File: src/rtl/ocp_burst_slave_mem.sv
// OCP slave target: tagged burst commands are queued and then executed in order against a word memory.
// Define OCP_WRAP_BURST_EN to support WRAP bursts (m_burst_seq 3'b010) with power-of-two lengths.
module ocp_burst_slave_mem #(
  parameter int TAGI_WIDTH = 5,
  parameter int INFO_WIDTH = 4,
  parameter int BLEN_WIDTH = 4,
  parameter int DATA_WIDTH = 32,
  parameter int ADDR_WIDTH = 5,
  parameter int CMDQ_DEPTH = 4
) (
  input  logic                    clk,
  input  logic                    rst_n,
  input  logic [ADDR_WIDTH-1:0]   m_addr,
  input  logic [BLEN_WIDTH-1:0]   m_burst_lenght,
  input  logic [2:0]              m_burst_seq,
  input  logic [DATA_WIDTH/8-1:0] m_byteen,
  input  logic [2:0]              m_cmd,
  input  logic [DATA_WIDTH-1:0]   m_data,
  input  logic [DATA_WIDTH/8-1:0] m_data_byteen,
  input  logic                    m_data_last,
  input  logic [TAGI_WIDTH-1:0]   m_data_tagid,
  input  logic                    m_data_valid,
  input  logic [INFO_WIDTH-1:0]   m_req_info,
  input  logic                    m_resp_accept,
  input  logic [TAGI_WIDTH-1:0]   m_tagid,
  output logic                    s_cmd_accept,
  output logic [DATA_WIDTH-1:0]   s_data,
  output logic                    s_data_accept,
  output logic [1:0]              s_resp,
  output logic                    s_resp_last,
  output logic [TAGI_WIDTH-1:0]   s_tagid
);

  localparam int PTR_W  = $clog2(CMDQ_DEPTH);
  localparam int NBYTES = DATA_WIDTH / 8;

  localparam logic [2:0] CMD_WR   = 3'b001;
  localparam logic [2:0] CMD_RD   = 3'b010;
  localparam logic [2:0] SEQ_INCR = 3'b000;
  localparam logic [1:0] RESP_NULL = 2'b00;
  localparam logic [1:0] RESP_DVA  = 2'b01;
  localparam logic [1:0] RESP_ERR  = 2'b11;

  typedef enum logic [1:0] {ST_IDLE, ST_WDATA, ST_RRESP, ST_WRESP} state_t;

  // blen holds the effective beat count; ok/wrap are the burst-sequence decode done at push time.
  typedef struct packed {
    logic [2:0]            cmd;
    logic [ADDR_WIDTH-1:0] addr;
    logic [BLEN_WIDTH-1:0] blen;
    logic                  ok;
    logic                  wrap;
    logic [TAGI_WIDTH-1:0] tag;
  } cmd_entry_t;

  cmd_entry_t            cmdq_mem [CMDQ_DEPTH];
  logic [DATA_WIDTH-1:0] mem [2**ADDR_WIDTH];

  logic [PTR_W-1:0]      wr_ptr_q, rd_ptr_q;
  logic [PTR_W:0]        count_q;
  logic                  queue_full, queue_empty, push, pop;
  logic [BLEN_WIDTH-1:0] push_blen;
  logic                  push_ok, push_wrap;
  cmd_entry_t            push_entry, head;

  state_t                state_q, state_d;
  cmd_entry_t            cur_q, cur_d;
  logic [BLEN_WIDTH-1:0] beat_q, beat_d;
  logic                  err_q, err_d;
  logic [1:0]            resp_q, resp_d;
  logic [DATA_WIDTH-1:0] rdata_q, rdata_d;
  logic                  last_q, last_d;
  logic [TAGI_WIDTH-1:0] tag_q, tag_d;

  logic                  mem_we, wbeat_tag_ok, wbeat_last;
  logic [ADDR_WIDTH-1:0] mem_waddr;
  logic                  unused_inputs;

  assign unused_inputs = ^{m_byteen, m_req_info};

  // Wrap bursts keep the upper address bits fixed; INCR uses an all-ones mask and wraps at the memory top.
  function automatic logic [ADDR_WIDTH-1:0] beat_addr(input cmd_entry_t e,
                                                      input logic [BLEN_WIDTH-1:0] beat);
    logic [ADDR_WIDTH-1:0] incr, mask;
    incr = e.addr + ADDR_WIDTH'(beat);
    mask = e.wrap ? ADDR_WIDTH'(e.blen - 1'b1) : '1;
    return (e.addr & ~mask) | (incr & mask);
  endfunction

  assign push_blen = (m_burst_lenght == '0) ? BLEN_WIDTH'(1) : m_burst_lenght;
`ifdef OCP_WRAP_BURST_EN
  assign push_wrap = (m_burst_seq == 3'b010);
  assign push_ok   = (m_burst_seq == SEQ_INCR) ||
                     (push_wrap && ((push_blen & (push_blen - 1'b1)) == '0));
`else
  assign push_wrap = 1'b0;
  assign push_ok   = (m_burst_seq == SEQ_INCR);
`endif

  assign queue_full   = (count_q == (PTR_W+1)'(CMDQ_DEPTH));
  assign queue_empty  = (count_q == '0);
  assign s_cmd_accept = rst_n && !queue_full;
  assign push         = (m_cmd != 3'b000) && s_cmd_accept;
  assign pop          = (state_q == ST_IDLE) && !queue_empty;
  assign head         = cmdq_mem[rd_ptr_q];
  assign push_entry   = '{cmd: m_cmd, addr: m_addr, blen: push_blen, ok: push_ok,
                          wrap: push_wrap, tag: m_tagid};

  // NOTE: storage arrays carry no reset; only the pointers and count qualify their contents.
  always_ff @(posedge clk) begin
    if (push) cmdq_mem[wr_ptr_q] <= push_entry;
  end

  // NOTE: sequential state uses non-blocking assignments so every flop samples pre-edge values.
  always_ff @(posedge clk or negedge rst_n) begin
    if (!rst_n) begin
      wr_ptr_q <= '0;
      rd_ptr_q <= '0;
      count_q  <= '0;
    end else begin
      if (push) wr_ptr_q <= wr_ptr_q + 1'b1;
      if (pop)  rd_ptr_q <= rd_ptr_q + 1'b1;
      count_q <= count_q + (PTR_W+1)'(push) - (PTR_W+1)'(pop);
    end
  end

  assign wbeat_tag_ok  = (m_data_tagid == cur_q.tag);
  assign wbeat_last    = (beat_q == cur_q.blen - 1'b1);
  assign mem_waddr     = beat_addr(cur_q, beat_q);
  assign s_data_accept = (state_q == ST_WDATA);

  // NOTE: every variable gets a default first so no path can infer a latch.
  always_comb begin
    state_d = state_q;
    cur_d   = cur_q;
    beat_d  = beat_q;
    err_d   = err_q;
    resp_d  = resp_q;
    rdata_d = rdata_q;
    last_d  = last_q;
    tag_d   = tag_q;
    mem_we  = 1'b0;
    unique case (state_q)
      ST_IDLE: begin
        if (!queue_empty) begin
          cur_d  = head;
          beat_d = '0;
          err_d  = 1'b0;
          tag_d  = head.tag;
          if (head.cmd == CMD_WR) begin
            state_d = ST_WDATA;
          end else if (head.cmd == CMD_RD) begin
            state_d = ST_RRESP;
            resp_d  = head.ok ? RESP_DVA : RESP_ERR;
            rdata_d = head.ok ? mem[beat_addr(head, '0)] : '0;
            last_d  = (head.blen == BLEN_WIDTH'(1));
          end else begin
            state_d = ST_WRESP;
            resp_d  = RESP_ERR;
            last_d  = 1'b1;
          end
        end
      end
      ST_WDATA: begin
        if (m_data_valid) begin
          mem_we = wbeat_tag_ok && cur_q.ok;
          err_d  = err_q || !wbeat_tag_ok || !cur_q.ok || (m_data_last != wbeat_last);
          if (wbeat_last) begin
            state_d = ST_WRESP;
            resp_d  = err_d ? RESP_ERR : RESP_DVA;
            last_d  = 1'b1;
          end else begin
            beat_d = beat_q + 1'b1;
          end
        end
      end
      ST_RRESP: begin
        if (m_resp_accept) begin
          if (last_q) begin
            state_d = ST_IDLE;
            resp_d  = RESP_NULL;
            last_d  = 1'b0;
          end else begin
            beat_d  = beat_q + 1'b1;
            rdata_d = cur_q.ok ? mem[beat_addr(cur_q, beat_d)] : '0;
            last_d  = (beat_d == cur_q.blen - 1'b1);
          end
        end
      end
      ST_WRESP: begin
        if (m_resp_accept) begin
          state_d = ST_IDLE;
          resp_d  = RESP_NULL;
          last_d  = 1'b0;
        end
      end
      default: state_d = ST_IDLE;
    endcase
  end

  always_ff @(posedge clk or negedge rst_n) begin
    if (!rst_n) begin
      state_q <= ST_IDLE;
      cur_q   <= '0;
      beat_q  <= '0;
      err_q   <= 1'b0;
      resp_q  <= RESP_NULL;
      rdata_q <= '0;
      last_q  <= 1'b0;
      tag_q   <= '0;
    end else begin
      state_q <= state_d;
      cur_q   <= cur_d;
      beat_q  <= beat_d;
      err_q   <= err_d;
      resp_q  <= resp_d;
      rdata_q <= rdata_d;
      last_q  <= last_d;
      tag_q   <= tag_d;
    end
  end

  always_ff @(posedge clk) begin
    if (mem_we) begin
      for (int b = 0; b < NBYTES; b++) begin
        if (m_data_byteen[b]) mem[mem_waddr][b*8 +: 8] <= m_data[b*8 +: 8];
      end
    end
  end

  assign s_resp      = resp_q;
  assign s_data      = rdata_q;
  assign s_resp_last = last_q;
  assign s_tagid     = tag_q;

endmodule

File: config.mk
export PLATFORM = ihp-sg13g2
export DESIGN_NAME = ocp_burst_slave_mem
export DESIGN_NICKNAME = d
export VERILOG_FILES = /design/src/rtl/ocp_burst_slave_mem.sv
export SDC_FILE = /design/constraint.sdc
export NUM_CORES = 2
export LEC_CHECK = 0
export ABC_AREA = 1
export BUFFER_PORTS_ARGS = -buffer_cell sg13g2_buf_2
export CAP_MARGIN = 20
export CORE_ASPECT_RATIO = 0.7
export CORE_UTILIZATION = 63
export CTS_CLUSTER_SIZE = 4
export DETAILED_ROUTE_END_ITERATION = 7
export PLACE_DENSITY = 0.81
export REMOVE_ABC_BUFFERS = 1
export SLEW_MARGIN = 10
export SYNTH_ARGS = -nofsm -noshare
export SYNTH_HDL_FRONTEND = slang
export SYNTH_SLANG_ARGS = --single-unit
File: constraint.sdc
create_clock -name clk -period 1.7 [get_ports clk]
set_input_delay 0.17 -clock clk [delete_from_list [all_inputs] [get_ports clk]]
set_output_delay 0.17 -clock clk [all_outputs]
set_load 0.01 [all_outputs]
==> results.md <==
- The overall die area is 257000 sq um.
- By area the synthesized netlist is led by sg13g2_dfrbpq_1 (41%), sg13g2_nand3_1 (12%), sg13g2_nand2_1 (9.8%).
- After floorplanning, the core was sized to cover 219000 sq um.
- The tree built by TritonCTS fans out to 1160 sinks.
- The number of detailed-routing iterations run before antenna repair is 6.
- Of the total power, the share spent switching nets is 37.8%.
- The synthesized netlist contains 34 unique library cells.
- The count of placed standard cells including taps is 12000.
- In this run the count of I/O pins placed on the die edge is 116.
- Global routing used 20.4% of the available tracks.
- The floorplan step set the die width to 598 um.
- After layout, the minimum clock period comes to between 2 and 2.5 ns.
- The dominant register cell in the synthesized netlist is sg13g2_dfrbpq_1.
- The max-slew violation count is 0.
- After the first detailed-routing iteration, the DRC count stood at about 13000.
- The worst setup path is launched from a register.
- Summed over all nets, the switching power comes to 65900 uW.
- The detailed-route DRC error count is 0.
- The run finished, with violations left.
- The combinational share of power is 50.9%.
- The area growth from synthesis to layout is 28.2%.
- The number of vias after detailed routing is 89300.
- Counting flops and latches in the post-synthesis netlist gives 1160.
- On the final layout, the worst hold slack is roughly 0.14 ns.
- The worst path uses 133% of the clock period.
- Setup repair after global routing could not meet its margin everywhere.
- The overall overflow remaining after global route is 0.
- The post-route antenna net violation count is 0.
- The sequential fraction of design power is between 20% and 30%.
- The number of endpoints failing setup at the final stage is approximately 1100.
- The per-cell via count in the routed design is 7.08.
- The final layout contains 12700 nets.
- The global-route wire length before repair is 616000 um.
- Clock-pin slew was measured on the worst setup and hold paths at 0.02 ns.
- Counting the fill cells in the layout gives 6727.
- The die is 429 um tall.
- The part of the total power dissipated in the clock network is 27.3%.
- The library cell with the highest instance count after synthesis is sg13g2_nand2_1.
- For this run, the number of Yosys warnings is 1.
- The final cell count without fillers is 12600.
- The post-route netlist has 21.3% of its cells at a drive strength greater than 1.
- Cells fill 81.8% of the core in the end.
- The proportion of netlist area held by the largest area contributor is between 40% and 50%.
- The largest area contributor in the synthesized netlist is sg13g2_dfrbpq_1.
- Sequential elements use 40.6% of the synthesized area.
- The min-delay analysis places its worst path in the category primary input to register.
- The initial antenna violation count was 3.
- Data on the critical path arrives at its endpoint at approximately 2.6 ns.
- The total power of the final layout is 174000 uW.
- The gate count of the mapped netlist is 10000.
- The worst-path maximum fanout is 7.
- The overall routed net length is 475000 um.
- Entering global routing, the biggest net connects 17 pins.
- The max-fanout violation count is 1.
- The TritonCTS clock tree is done.
- Before CTS, the worst setup slack after placement is -0.919 ns.
- The checks that failed: max-fanout violations, negative setup slack.
- The placer's final routability congestion estimate is 0.564.
- The worst max-slew margin expressed relative to the limit is a little over four fifths.
- Clock tree synthesis inserted a total of 371 buffers.
- The kind of end point of the critical path is a register.
- The leakage component of the power is 4.54 uW.
- The kind of critical path is register to register.
- No sink is reached through more buffers than the 4 on the longest clock path.
- For the pin with the worst max-slew slack, the measured transition is 0.388 ns.
- The starting density of the core is 63.8%.
- The data required time of the critical path is 2.02 ns.
- The average wire length per cell after detail routing is 37.7 um.
- The final worst clock skew is 0.0316 ns.
- The number of buffer cells added on primary ports is 107.
- The commonest cells after synthesis are sg13g2_nand2_1 (1893), sg13g2_nand3_1 (1778), sg13g2_dfrbpq_1 (1160), sg13g2_inv_1 (1084), sg13g2_a21oi_1 (1020).
- The timing-limited maximum frequency is 441 MHz.
- Tap insertion was completed with 0 tapcells.
- The clock insertion delay at the later pin of the skew report is approximately 0.46 ns.
- IR analysis of the VDD net gives a maximum drop of 0.0719 V.
- The repair_antennas step left the layout with diodes totalling 0.
- The power per unit of standard cell area is 972 nW/um^2.
- The CTS H-tree depth is 6.
- The via count of the first global-routing pass came to roughly 79000.
- The clock tree root driver cell is sg13g2_buf_16.
- The internal cell power is 108000 uW.
- After synthesis the cells add up to 140000 sq um.
- Across the whole layout, storage elements account for 56800 sq um.
- The detailed placement HPWL is approximately 280000 um.
- The area of the multi-input gates is 60000 sq um.
- The mean cell area of the mapped netlist is 14.0 sq um.
- Setup slack on the critical path of the routed design comes to -0.568 ns.
- The count of standard-cell rows is 103.
- The max capacitance violation total is 0.
- The total count of hold-check failures in the final report was 0.
==> power by group through the flow <==
stage,combinational (uW),sequential [uW],clock [uW]
2_1_floorplan,18000,37800,0
3_3_place_gp,69400,38000,0
3_5_place_dp,71400,38100,0
4_1_cts,77400,38000,46500
5_1_grt,91200,38100,48300
6_report,88700,38100,47600
==> through the flow <==
step / area (sq um) / TNS [ns]
6_report: 179000 / -382.96
5_1_grt: 179000 / -372.95
4_1_cts: 175000 / -124.11
3_5_place_dp: 152000 / -121.99
3_3_place_gp: 152000 / -83.53
2_1_floorplan: 129000 / -4302.99
==> cell usage in the layout (no fill, tap or decap), drive strengths merged, types with 4 or more instances in the layout <==
cell	instances
nand2	2257
dfrbpq	1160
a21oi	1223
nor2	894
and2	35
buf	2436
dlygate4sd3	49
inv	1096
xnor2	28
nand3	1778
nor3	6
nand2b	53
o21ai	407
tiehi	1096
nor2b	76
xor2	4
==> worst max-delay path: stages, from the launching register on <==
cell and delay (ns):
sg13g2_dfrbpq_2 0.21, sg13g2_nor2_2 0.09, sg13g2_inv_1 0.08, sg13g2_nand2_2 0.05
sg13g2_buf_2 0.09, sg13g2_nand3_1 0.11, sg13g2_nand2_2 0.10, sg13g2_buf_1 0.11
sg13g2_buf_8 0.11, sg13g2_buf_4 0.14, sg13g2_buf_1 0.16, sg13g2_a21oi_1 0.10
sg13g2_o21ai_1 0.09, sg13g2_nand3_1 0.16, sg13g2_nand3_1 0.10, sg13g2_nand3_1 0.12
sg13g2_nand2_1 0.08, sg13g2_nor2b_1 0.15, sg13g2_nor2_1 0.06
==> cells by family (layout without fill, tap and decap cells) <==
| kind of cell | Yosys count | count (layout) | synth area share, % |
|---|---|---|---|
| AO/OA/AOI/OAI | 1636 | 1636 | 11.4 |
| buffers and inverters | 2075 | 3581 | 17.5 |
| XOR/XNOR | 32 | 32 | 0.332 |
| other | 1 | 1096 | 0.00519 |
| AND/OR/NAND/NOR | 5103 | 5103 | 30.1 |
| multiplexers | 3 | 3 | 0.0389 |
| flip-flops | 1160 | 1160 | 40.6 |
==> timing repair <==
action,in CTS,in global routing
pin swaps,155,211
endpoints found under the setup margin,1060,1067
setup buffers,78,121
hold endpoints to repair,194,0
hold buffers,49,0
gates resized for setup,405,522
==> worst paths after layout <==
| kind | startpoint | endpoint | slack (ns) | depth (start not counted) |
|---|---|---|---|---|
| min in group asynchronous | rst_n | s_data[7]$_DFFE_PN0P_ | 0.24 | 2 |
| max reg2reg | beat_q[2]$_DFFE_PN0P_ | s_data[2]$_DFFE_PN0P_ | -0.57 | 18 |
| max | beat_q[2]$_DFFE_PN0P_ | s_data[2]$_DFFE_PN0P_ | -0.57 | 18 |
| max in group asynchronous | rst_n | s_data[8]$_DFFE_PN0P_ | 0.78 | 4 |
| min | m_data[2] | mem[19][2]$_DFFE_PP_ | 0.14 | 3 |
| min reg2reg | mem[26][2]$_DFFE_PP_ | mem[26][2]$_DFFE_PP_ | 0.29 | 2 |
==> per-layer routing <==
metal	routed length, um	track usage (%)	vias up
Metal3	189000	32.0	11000
Metal5	12700	0.622	-
Metal4	89100	4.35	1295
Metal1	-	-	37000
Metal2	184000	46.5	40000
==> cell type report <==
cell class | instances | area share [%]
Multi-Input combinational cell | 6774 | 33.5
Sequential cell | 1160 | 31.7
Timing Repair Buffer | 2084 | 16.9
Clock buffer | 401 | 10.1
Tie cell | 1096 | 4.43
Inverter | 1096 | 3.38
==> registers in the layout, summed over array words and instances, names as in the netlist <==
| signal | count |
|---|---|
| beat_q | 4 |
| cmdq_mem | 72 |
| count_q | 3 |
| cur_q | 10 |
| err_q | 1 |
| mem | 1024 |
| rd_ptr_q | 2 |
| s_data | 32 |
| s_resp | 2 |
| s_resp_last | 1 |
| s_tagid | 5 |
| state_q | 2 |
| wr_ptr_q | 2 |
No activity file was read; power rests on OpenSTA's default activity.
